$ cat config.mk
export PLATFORM = asap7
export DESIGN_NAME = matrix_scan
export DESIGN_NICKNAME = d
export VERILOG_FILES = /design/src/rtl/matrix_scan.sv
export SDC_FILE = /design/constraint.sdc
export NUM_CORES = 1
export LEC_CHECK = 0
export ABC_CLOCK_PERIOD_IN_PS = 440
export BUFFER_PORTS_ARGS = -buffer_cell BUFx2_ASAP7_75t_R
export CAP_MARGIN = 15
export CORE_MARGIN = 2
export CORE_UTILIZATION = 55
export CORNER = TC
export CTS_BUF_LIST = BUFx2_ASAP7_75t_R BUFx4_ASAP7_75t_R BUFx8_ASAP7_75t_R
export DETAILED_ROUTE_END_ITERATION = 8
export PLACE_DENSITY = 0.74
export SLEW_MARGIN = 0
export SYNTH_ARGS = -nofsm -noshare
export SYNTH_HDL_FRONTEND = slang
export SYNTH_HIERARCHICAL = 1
export SYNTH_MINIMUM_KEEP_SIZE = 0
export SYNTH_SLANG_ARGS = --single-unit
$ cat constraint.sdc
# times in ps, capacitances in fF
create_clock -name clk -period 440 [get_ports clk]
set_clock_uncertainty 5 [all_clocks]
set_input_delay 88 -clock clk [delete_from_list [all_inputs] [get_ports clk]]
set_output_delay 88 -clock clk [all_outputs]
set_load 1 [all_outputs]
$ cat src/rtl/matrix_scan.sv
// Double-buffered LED matrix scanner: rows are blanked then driven one at a time,
// and a committed back-buffer image is copied to the front buffer only at a frame boundary.

module matrix_scan_row #(
    parameter int WIDTH = 8
) (
    input  logic             clk_i,
    input  logic             rst_ni,
    input  logic             we_i,
    input  logic [WIDTH-1:0] wdata_i,
    input  logic             swap_i,
    output logic [WIDTH-1:0] front_o
);
    logic [WIDTH-1:0] back_q;
    logic [WIDTH-1:0] front_q;

    // front takes the pre-edge back word, so a write on the swap edge lands in back only
    always_ff @(posedge clk_i or negedge rst_ni) begin
        if (!rst_ni) begin
            back_q  <= '0;
            front_q <= '0;
        end else begin
            if (we_i)
                back_q <= wdata_i;
            if (swap_i)
                front_q <= back_q;
        end
    end

    assign front_o = front_q;
endmodule

module matrix_scan #(
    parameter int WIDTH   = 8,
    parameter int REGBITS = 3,
    parameter int DWELL   = 1000,
    parameter int BLANK   = 4
) (
    input  logic               clk,
    input  logic               reset,
    input  logic               wr_en,
    input  logic [REGBITS-1:0] wr_addr,
    input  logic [WIDTH-1:0]   wr_data,
    input  logic               gen_done,
    output logic [WIDTH-1:0]   row,
    output logic [WIDTH-1:0]   col,
    output logic               frame_start,
    output logic               swap_pending
);
    typedef enum logic {
        S_BLANK = 1'b0,
        S_DRIVE = 1'b1
    } state_e;

    localparam logic [15:0]        BLANK_M1 = 16'(BLANK - 1);
    localparam logic [15:0]        DWELL_M1 = 16'(DWELL - 1);
    localparam logic [REGBITS-1:0] RIDX_MAX = REGBITS'(WIDTH - 1);

    state_e                         state_q, state_d;
    logic [REGBITS-1:0]             ridx_q, ridx_d;
    logic [15:0]                    cnt_q, cnt_d;
    logic [WIDTH-1:0]               row_q, row_d;
    logic [WIDTH-1:0]               col_q, col_d;
    logic                           fs_q;
    logic                           sp_q, sp_d;
    logic                           wrap;
    logic                           swap;
    logic [WIDTH-1:0][WIDTH-1:0]    front;

    for (genvar g = 0; g < WIDTH; g++) begin : g_row
        matrix_scan_row #(.WIDTH(WIDTH)) u_row (
            .clk_i   (clk),
            .rst_ni  (reset),
            .we_i    (wr_en && (wr_addr == REGBITS'(g))),
            .wdata_i (wr_data),
            .swap_i  (swap),
            .front_o (front[g])
        );
    end

    always_comb begin
        state_d = state_q;
        ridx_d  = ridx_q;
        cnt_d   = cnt_q + 16'd1;
        wrap    = 1'b0;
        case (state_q)
            S_BLANK: begin
                if (cnt_q == BLANK_M1) begin
                    state_d = S_DRIVE;
                    cnt_d   = '0;
                end
            end
            S_DRIVE: begin
                if (cnt_q == DWELL_M1) begin
                    state_d = S_BLANK;
                    cnt_d   = '0;
                    wrap    = (ridx_q == RIDX_MAX);
                    ridx_d  = wrap ? '0 : ridx_q + REGBITS'(1);
                end
            end
            default: ;
        endcase

        // a gen_done arriving on the wrap cycle itself swaps without waiting a frame
        swap = wrap && (sp_q || gen_done);
        sp_d = (sp_q || gen_done) && !swap;

        // outputs are computed from the next state so the registers line up with it;
        // front never changes on an edge that enters DRIVE, so front is safe to read here
        row_d = '0;
        col_d = '1;
        if (state_d == S_DRIVE) begin
            row_d[ridx_d] = 1'b1;
            col_d         = ~front[ridx_d];
        end
    end

    always_ff @(posedge clk or negedge reset) begin
        if (!reset) begin
            state_q <= S_BLANK;
            ridx_q  <= '0;
            cnt_q   <= '0;
            row_q   <= '0;
            col_q   <= '1;
            fs_q    <= 1'b0;
            sp_q    <= 1'b0;
        end else begin
            state_q <= state_d;
            ridx_q  <= ridx_d;
            cnt_q   <= cnt_d;
            row_q   <= row_d;
            col_q   <= col_d;
            fs_q    <= swap;
            sp_q    <= sp_d;
        end
    end

    assign row          = row_q;
    assign col          = col_q;
    assign frame_start  = fs_q;
    assign swap_pending = sp_q;
endmodule

==> impl_results.md, run 1 <==
* Outcome: complete, no violations
* Final Hold Vio Count at 0
* Total power at around 790 uW
* CTS Buffer Depth at 2
* Vias in the first global route at about 6600
* Sequential share of power at roughly half
* Vias/cell at between 6 and 7
* FP Rows at 55
* First-pass GRT wire length at about 3600 um
* Req. time, crit path at between 400 and 500 ps
* GPL Wtd Cong at 0.585
* Die ar. at 363 um2
* Peak VDD IR at 3050 uV
* Largest cells by area after synthesis: DFFASRHQNx1 (51%), OA21x2 (5.7%), NAND2x1 (5.1%), BUFx12f (5.1%), NOR2x1 (4.7%)
* Antenna cell count at 0
* Crit Path Max Fanout at 32
* Final setup fails at 0
* Die width at 19.0 um
* Num ports at 33
* Setup WS pre-CTS at about 55 ps
* WHS at between 20 and 30 ps
* Root Driver: BUFx4
* Tmin final at 394 ps
* Final ANT Viol Nets at 0
* Remaining global-route overflow at 0
* Cell family with most CP delay: simple AND/OR/NAND/NOR gates
* Initial Util at between 50% and 60%
* Worst-skew pair later-pin latency at 80 ps
* Detailed Place HPWL at about 1500 um
* Clk sinks at between 150 and 200
* Finished Cell Area at 134 um2
* Area Overhead vs Synth at 7.94%
* CP Class: register to register
* RSZ-0062 raised after global routing: false
* Initial DRC count at 280
* Slew Limit Fails at 0
* Area share of the largest cell type after synthesis at ~50%
* Largest net degree at the start of global routing at roughly 70
* Num CTS Buffers at 17
* Sequential fraction of the synthesis area at 50.5%
* CTS tree: done
* Drt wl/cell at between 2 and 2.5 um
* Setup TNS at 0 ps
* Worst-margin pin slew at around 190 ps
* Comb pwr share at around 12%
* Ys async rst share at 100%
* Clk pwr share at between 30% and 40%
* Startpoint types: register
* WHS Path Cells at 2
* Total Routing Usage GR at under 10%
* Routed wire length at around 2200 um
* Dominant synthesized flop cell: DFFASRHQNx1
* Cell Count, Final, Fillers Out at 1100
* DRT Pass-1 Iters at 6
* Slowest cell delay on critical path at 82 ps
* Clock transition at path regs at 18 ps
* H-tree level count at 4
* CP endpoint kind: register
* Final #Nets at 992
* Hold Crit Class: primary input to register
* Postcts setup bufs at 0
* Max cap viols at 0
* Number of port buffers at 32
* Core area at about 220 um2
* Flops & latches, synth at 166
* Synth cell types at 34
* Critical Path Stages at 6
* Cts repair resizes at 0
* Final worst slack at about 46 ps
* Cell Area, Synth at around 120 um2
* Reg2reg path depth at 6
* Core Util, Final at between 60% and 70%
* Die Y at approximately 19 um
* Yosys warnings at 40
* Vias at approximately 7600
* Final worst path period share at ~90%
* Mapped Cells at between 800 and 900
* CP dominant cell by count: OA21x2
* Hold_buf cts at 0
* DRC viols at 0
* Switch share at between 30 and 40%
* Largest area contributor in the netlist: DFFASRHQNx1
* Max Clock Freq at ~2.5 GHz
* Crit path arrival time at roughly 450 ps
* Worst slew margin at 40.9%
* Placed instance count at 1068
* Syn avg cell area at around 0.16 um2
* P_int at 548 uW
* PwrDens at 5900 nW/um2
* Crit path cell chain: NOR3x1, AND3x1, AND5x1, OA21x2, BUFx10, OA21x2
* DP Area at approximately 130 um2
* Share of layout cells above drive strength 1 at between 20% and 30%
* Critical path's slowest cell: DFFASRHQNx1
* WP buf/inv at 1
* Net Sw Power at around 250 uW
* Leakage Power at 98.4 nW
-- per-layer routing --
layer / vias up / track usage (%) / wire, um
M6: 0 / 0 / 0
M2: 4318 / 18.9 / 890
M3: 416 / 14.7 / 1130
M7: - / 0 / 0
M5: 0 / 1.20 / 23
M1: 2859 / - / -
M4: 25 / 1.97 / 205
-- registers in the layout, indices dropped and copies added (netlist names) --
register / cells
g_row.u_row/back_q: 64
g_row.u_row/front_o: 64
cnt_q: 16
col: 8
row: 8
ridx_q: 3
frame_start: 1
state_q: 1
swap_pending: 1
-- worst paths after layout --
kind / startpoint / endpoint / slack [ps]
max in group asynchronous: reset / g_row[2].u_row/back_q[2] / 270
min in group asynchronous: reset / g_row[4].u_row/front_o[1] / 32
worst max-delay path: cnt_q[8] / g_row[5].u_row/front_o[4] / 46
worst max register to register: cnt_q[8] / g_row[5].u_row/front_o[4] / 46
worst min-delay path: gen_done / swap_pending / 30
worst min register to register: cnt_q[0] / cnt_q[0] / 61
-- placed cells by master (no fill, tap or decap), types with 5 or more instances in the layout --
master,count
AND2x2,32
INVx1,97
BUFx3,14
NAND2x1,73
AO32x1,25
OR2x2,6
TIEHIx1,166
BUFx2,36
OA211x2,5
BUFx8,16
DFFASRHQNx1,166
AOI221x1,8
AO21x1,54
OAI21x1,15
AND3x1,30
OR3x1,8
XOR2x2,9
NOR2x1,67
AND4x1,25
AO22x1,6
OA21x2,69
AO21x2,17
-- power by group through the flow --
| stage | clock (mW) | combinational, mW | sequential, mW |
|---|---|---|---|
| global route | 0.331 | 0.0974 | 0.388 |
| floorplan | 0 | 0.0776 | 0.391 |
| CTS | 0.318 | 0.0915 | 0.386 |
| global placement | 0 | 0.0896 | 0.394 |
| finish | 0.315 | 0.0921 | 0.386 |
| detailed placement | 0 | 0.0909 | 0.394 |
-- cell usage after synthesis, types with 9 or more instances --
| master | n |
|---|---|
| AO32x1 | 25 |
| OA21x2 | 69 |
| AO21x1 | 54 |
| BUFx2 | 18 |
| AO21x2 | 17 |
| TIEHIx1 | 9 |
| DFFASRHQNx1 | 166 |
| OAI21x1 | 15 |
| AND4x1 | 25 |
| AND2x2 | 32 |
| AND3x1 | 30 |
| BUFx12f | 24 |
| NAND2x1 | 73 |
| NOR2x1 | 67 |
| INVx1 | 97 |
| XOR2x2 | 9 |
-- final cells by class --
cell class              instances  area, um2
flip-flops and latches        166       62.9
repair buffers                 52       4.58
clock inverters                10      0.919
fillers                      1184       87.7
multi-input cells             476       48.0
clock buffers                  22       3.27
tie cells                     166       7.26
well taps                     110       3.21
inverters                      98       4.30
-- cell families (layout without fill, tap and decap cells) --
kind of cell | Yosys count | after routing | synth area share [%]
buf+inv | 150 | 182 | 10.6
flops | 166 | 166 | 50.5
compound gates | 213 | 213 | 18.8
other cells | 9 | 166 | 0.316
xor+xnor | 9 | 9 | 1.16
simple gates | 254 | 254 | 18.5
Note: power is estimated with default switching activity, not from simulation.
==> inputs of run 2 (changes only) <==
- SYNTH_HIERARCHICAL: 1 -> unset
- SYNTH_MINIMUM_KEEP_SIZE: 0 -> unset
- TNS_END_PERCENT: unset -> 30
==> run 2 against run 1 <==
  * Global-route usage rose by 0.24 points
  * Synthesized area shrank 0.91%
  * Register-to-register slack about the same
==> impl_results.md, run 2 <==
* Drt wl/cell at 2.13 um (was 2.04 um)
* DP Area at 133 um2 (was 130 um2)
* Final ANT Viol Nets at 0 (unchanged)
* Die width at 19.0 um (about the same)
* Routed wire length at 2310 um (was 2250 um)
* Die ar. at 360 um2 (was 363 um2)
* RSZ-0062 raised after global routing: false (unchanged)
* Outcome: complete, no violations (unchanged)
* Antenna cell count at 0 (unchanged)
* Vias at 7862 (was 7618)
* CP endpoint kind: register (unchanged)
* DRC viols at 0 (unchanged)
* Peak VDD IR at 2320 uV (was 3050 uV)
* Cell Area, Synth at 123 um2 (was 125 um2)
* CTS tree: done (unchanged)
* Final Hold Vio Count at 0 (unchanged)
* Final #Nets at 981 (was 992)
* Fill cell count at 1137 (was 1184)
* Slew Limit Fails at 0 (unchanged)
* Number of port buffers at 32 (unchanged)
* Tmin final at 395 ps (was 394 ps)
* DRT Pass-1 Iters at 3 (was 6)
* Flops & latches, synth at 166 (unchanged)
* Total Routing Usage GR at 7.75% (was 7.51%)
* Final setup fails at 0 (unchanged)
* First-pass GRT wire length at 3660 um (was 3560 um)
* Worst slew margin at 22.6% (was 40.9%)
* CP Class: register to register (unchanged)
* Sequential fraction of the synthesis area at 51.0% (was 50.5%)
* GPL Wtd Cong at 0.581 (was 0.585)
* PwrDens at 6270 nW/um2 (was 5900 nW/um2)
* Ys async rst share at 100% (unchanged)
* Initial DRC count at 282 (was 280)
* Hold_buf cts at 0 (unchanged)
* Dominant synthesized flop cell: DFFASRHQNx1 (unchanged)
* Final worst path period share at 89.7% (was 89.6%)
* Root Driver: BUFx4 (unchanged)
* Startpoint types: register (unchanged)
* Worst-margin pin slew at 248 ps (was 189 ps)
* Total power at 864 uW (was 793 uW)
* Core area at 217 um2 (was 222 um2)
* Crit path arrival time at 451 ps (was 449 ps)
* Remaining global-route overflow at 0 (unchanged)
* Syn avg cell area at 0.155 um2 (was 0.156 um2)
* Mapped Cells at 795 (was 801)
* Initial Util at 56.8% (was 56.1%)
* Largest cells by area after synthesis: DFFASRHQNx1 (51%), AOI21x1 (5.0%), AO21x1 (4.7%), AND2x2 (4.2%), NOR2x1 (4.2%) (was DFFASRHQNx1 (51%), OA21x2 (5.7%), NAND2x1 (5.1%), BUFx12f (5.1%), NOR2x1 (4.7%))
* Req. time, crit path at 496 ps (was 495 ps)
* CTS Buffer Depth at 2 (unchanged)
* Synth top cells by count: DFFASRHQNx1 (166), AO21x1 (66), AND2x2 (59), NOR2x1 (59), NAND2x1 (54) (was DFFASRHQNx1 (166), INVx1 (97), NAND2x1 (73))
* Most frequent cells in the layout: DFFASRHQNx1 (166), TIEHIx1 (166), AO21x1 (66) (was DFFASRHQNx1 (166), TIEHIx1 (166), INVx1 (97))
* Most common cell in the synthesized netlist: DFFASRHQNx1 (unchanged)
* Crit path cell chain: OR4x1, NOR3x1, AND2x2, OA21x2, OA31x2, OA211x2 (was NOR3x1, AND3x1, AND5x1, OA21x2, BUFx10, OA21x2)
* Largest net degree at the start of global routing at 109 (was 69)
* FP Rows at 54 (was 55)
* Num CTS Buffers at 17 (unchanged)
* Share of layout cells above drive strength 1 at 22.6% (was 22.8%)
* Reg2reg path depth at 6 (unchanged)
* H-tree level count at 4 (unchanged)
* Vias/cell at 7.23 (was 6.93)
* Clock transition at path regs at 19 ps (was 18 ps)
* Max cap viols at 0 (unchanged)
* Crit Path Max Fanout at 18 (was 32)
* Critical path's slowest cell: DFFASRHQNx1 (unchanged)
* Core Util, Final at 63.5% (was 60.5%)
* Die Y at 19.0 um (about the same)
* Largest area contributor in the netlist: DFFASRHQNx1 (unchanged)
* WHS at 13.6 ps (was 30.0 ps)
* Worst-skew pair later-pin latency at 81 ps (was 80 ps)
* Postcts setup bufs at 0 (unchanged)
* Detailed Place HPWL at 1580 um (was 1550 um)
* Hold Crit Class: primary input to async pin (was primary input to register)
* Num ports at 33 (unchanged)
* Max Clock Freq at 2.53 GHz (was 2.54 GHz)
* Finished Cell Area at 138 um2 (was 134 um2)
* Leakage Power at 103 nW (was 98.4 nW)
* Clk sinks at 166 (unchanged)
* Area share of the largest cell type after synthesis at 51.0% (was 50.5%)
* Slowest cell delay on critical path at 77 ps (was 82 ps)
* Synth cell types at 35 (was 34)
* Setup TNS at 0 ps (unchanged)
* Cts repair resizes at 0 (unchanged)
* Area Overhead vs Synth at 11.7% (was 7.94%)
* Yosys warnings at 1 (was 40)
* Vias in the first global route at 6866 (was 6564)
[run 2: metrics by stage]
step                worst slack [ps]  std cells
floorplan                        108        960
global placement                56.1       1055
detailed placement              49.2       1055
CTS                             50.5       1087
global route                    37.6       1087
finish                          45.2       1087
[run 2: path summary, 6_finish.rpt]
kind | endpoint | from | slack, ps
worst min-delay path | g_row[0].u_row.back_q[1] | reset | 14
min in group clk | swap_pending | gen_done | 31
worst max register to register | col[0] | cnt_q[7] | 45
worst max-delay path | col[0] | cnt_q[7] | 45
max in group asynchronous | g_row[1].u_row.front_o[0] | reset | 263
worst min register to register | g_row[0].u_row.front_o[6] | g_row[0].u_row.back_q[6] | 49
[run 2: cell type report]
class	count	area [um2]	area share (%)
flip-flops and latches	166	62.9	45.6
repair buffers	44	4.05	2.94
well taps	108	3.15	2.28
clock buffers	19	3.25	2.36
tie cells	166	7.26	5.27
multi-input cells	521	53.5	38.8
clock inverters	13	1.59	1.15
inverters	50	2.20	1.60
[run 2: cell families (layout without fill, tap and decap cells)]
logic type / Yosys count / in the layout / synth area share (%)
AND/OR/NAND/NOR: 304 / 304 / 23.2
AO/OA/AOI/OAI: 209 / 209 / 19.1
flip-flops: 166 / 166 / 51.0
buffers and inverters: 107 / 126 / 5.67
XOR/XNOR: 8 / 8 / 1.04
other: 1 / 166 / 0.0354
[run 2: critical path, delay by kind of cell, from the launching register on]
family           cells  cell delay, ps
AO/OA/AOI/OAI        3              88
flip-flops           1              77
AND/OR/NAND/NOR      3             201
[run 2: metal layers]
metal	track usage (%)	up-vias	wire length, um
M3	14.6	476	1110
M7	0	-	0
M1	-	2889	-
M5	1.62	0	39
M4	2.15	36	214
M2	19.7	4461	945
M6	0	0	0
[run 2: power breakdown]
group          internal (mW)  switching (mW)  total, mW
combinational         0.0470          0.0496     0.0967
clock                  0.156           0.173      0.330
sequential             0.403          0.0345      0.438
==> inputs of run 3 (changes only) <==
- CORE_ASPECT_RATIO: unset -> 0.7
==> run 3 against run 2 <==
  * Final cell count is 0.92% lower
  * Design area is 0.18% lower
  * Register-to-register slack better by 2 ps
  * Sequential cell count stayed put
  * Fmax is 0.50% higher
  * Clock-buffer cell count is 1 higher
  * Die area is 0.54% higher
  * Critical endpoint is now col[4]
==> impl_results.md, run 3 (synthesized netlist as in run 2, its figures left out) <==
* Crit path cell chain: AND4x1, AND5x2, AOI21x1, BUFx6f, OA21x2, OR4x1, OA211x2 (was OR4x1, NOR3x1, AND2x2, OA21x2, OA31x2, OA211x2)
* Die Y at 16.5 um (was 19.0 um)
* Outcome: complete, no violations (unchanged)
* Drt wl/cell at 2.27 um (was 2.13 um)
* FP Rows at 45 (was 54)
* Clk sinks at 166 (unchanged)
* Vias at 8050 (was 7862)
* Switch share at 30.1% (was 29.8%)
* Net Sw Power at 260 uW (was 257 uW)
* Crit Path Max Fanout at 17 (was 18)
* Max Clock Freq at 2.55 GHz (was 2.53 GHz)
* Worst-margin pin slew at 176 ps (was 248 ps)
* Remaining global-route overflow at 0 (unchanged)
* M3 routed WL at 1060 um (was 1110 um)
* Number of port buffers at 32 (unchanged)
* Setup WS pre-CTS at 54.8 ps (was 49.2 ps)
* Req. time, crit path at 509 ps (was 496 ps)
* Slowest cell delay on critical path at 71 ps (was 77 ps)
* First-pass GRT wire length at 3830 um (was 3660 um)
* Fill cell count at 1119 (was 1137)
* Num ports at 33 (unchanged)
* H-tree level count at 4 (unchanged)
* Antenna cell count at 0 (unchanged)
* Num CTS Buffers at 17 (unchanged)
* Core area at 217 um2 (about the same)
* Cts repair resizes at 0 (unchanged)
* Worst-skew pair later-pin latency at 83 ps (was 81 ps)
* Root Driver: BUFx4 (unchanged)
* Setup TNS at 0 ps (unchanged)
* Postcts setup bufs at 0 (unchanged)
* Final setup fails at 0 (unchanged)
* CP Class: register to register (unchanged)
* Reg2reg path depth at 7 (was 6)
* Die ar. at 362 um2 (was 360 um2)
* Tmin final at 393 ps (was 395 ps)
* Initial Util at 57.0% (was 56.8%)
* Startpoint types: register (unchanged)
* Sequential share of power at 50.8% (was 50.7%)
* Share of layout cells above drive strength 1 at 23.2% (was 22.6%)
* Clock transition at path regs at 18 ps (was 19 ps)
* Crit path arrival time at 462 ps (was 451 ps)
* Vias/cell at 7.47 (was 7.23)
* GPL Wtd Cong at 0.576 (was 0.581)
* Peak VDD IR at 2180 uV (was 2320 uV)
* Hold Crit Class: primary input to async pin (unchanged)
* Most frequent cells in the layout: DFFASRHQNx1 (166), TIEHIx1 (166), AO21x1 (66) (unchanged)
* M4 WL at 283 um (was 214 um)
* Final ANT Viol Nets at 0 (unchanged)
* Die width at 21.9 um (was 19.0 um)
* WHS at 24.9 ps (was 13.6 ps)
* CTS Buffer Depth at 2 (unchanged)
* Max cap viols at 0 (unchanged)
* Final worst path period share at 89.3% (was 89.7%)
* PwrDens at 6270 nW/um2 (about the same)
* CTS tree: done (unchanged)
* Clk pwr share at 38.0% (was 38.1%)
* RSZ-0062 raised after global routing: false (unchanged)
* Area Overhead vs Synth at 11.5% (was 11.7%)
* Top sig layer: M5 (unchanged)
* Worst slew margin at 45.0% (was 22.6%)
* Vias in the first global route at 6787 (was 6866)
* Detailed Place HPWL at 1720 um (was 1580 um)
* M2 Wirelength at 1090 um (was 945 um)
* Final #Nets at 989 (was 981)
* Critical path's slowest cell: AND5x2 (was DFFASRHQNx1)
* Leakage Power at 105 nW (was 103 nW)
* Final worst slack at 47.1 ps (was 45.2 ps)
* P_int at 603 uW (was 607 uW)
* Core Util, Final at 63.6% (was 63.5%)
* Routed wire length at 2450 um (was 2310 um)
* Final Hold Vio Count at 0 (unchanged)
* Comb pwr share at 11.2% (about the same)
* Initial DRC count at 318 (was 282)
* Hold_buf cts at 0 (unchanged)
* Slew Limit Fails at 0 (unchanged)
* Total Routing Usage GR at 8.23% (was 7.75%)
* CP endpoint kind: register (unchanged)
* Largest net degree at the start of global routing at 67 (was 109)
* DRT Pass-1 Iters at 3 (unchanged)
* DRC viols at 0 (unchanged)
==> run 3: final timing paths <==
kind | slack [ps] | from | to
hold reg to reg | 48 | g_row[4].u_row.back_q[5] | g_row[4].u_row.front_o[5]
min in group clk | 34 | wr_data[1] | g_row[6].u_row.back_q[1]
setup / recovery | 47 | cnt_q[3] | col[4]
max in group asynchronous | 256 | reset | g_row[6].u_row.back_q[2]
setup reg to reg | 47 | cnt_q[3] | col[4]
hold / removal | 25 | reset | row[5]
==> run 3: cell type report <==
type	instances	area, um2	area share (%)
tie	166	7.26	5.27
timing repair buffer	52	4.58	3.33
inverter	50	2.20	1.60
clock buffer	20	3.22	2.34
multi-input combinational	521	53.5	38.8
tap	90	2.62	1.91
clock inverter	12	1.37	0.996
sequential	166	62.9	45.7
==> run 3: stage by stage <==
stage	power [mW]	cell area [um2]	instances
2_1_floorplan	0.519	131	960
4_1_cts	0.863	138	1077
5_1_grt	0.886	138	1077
6_report	0.863	138	1077
3_3_place_gp	0.541	133	1045
3_5_place_dp	0.542	133	1045
==> run 3: worst max-delay path: cells and delay by family, from the launching register on <==
kind | cells | cell delay [ps]
AO/OA/AOI/OAI | 3 | 119
flip-flops | 1 | 69
buffers and inverters | 1 | 40
AND/OR/NAND/NOR | 3 | 145
==> run 3: power by group through the flow <==
stage	clock, mW	sequential, mW	combinational, mW
after detailed placement	0	0.447	0.0950
after floorplan	0	0.443	0.0761
final	0.328	0.438	0.0965
after CTS	0.330	0.438	0.0956
after global routing	0.344	0.440	0.102
after global placement	0	0.447	0.0935
==> run 3: per-layer routing <==
layer  GRT usage, %  up-vias
M1                -     2905
M2             23.0     4537
M3             13.6      572
M4             2.75       36
M5             1.40        0
M6                0        0
M7                0        -
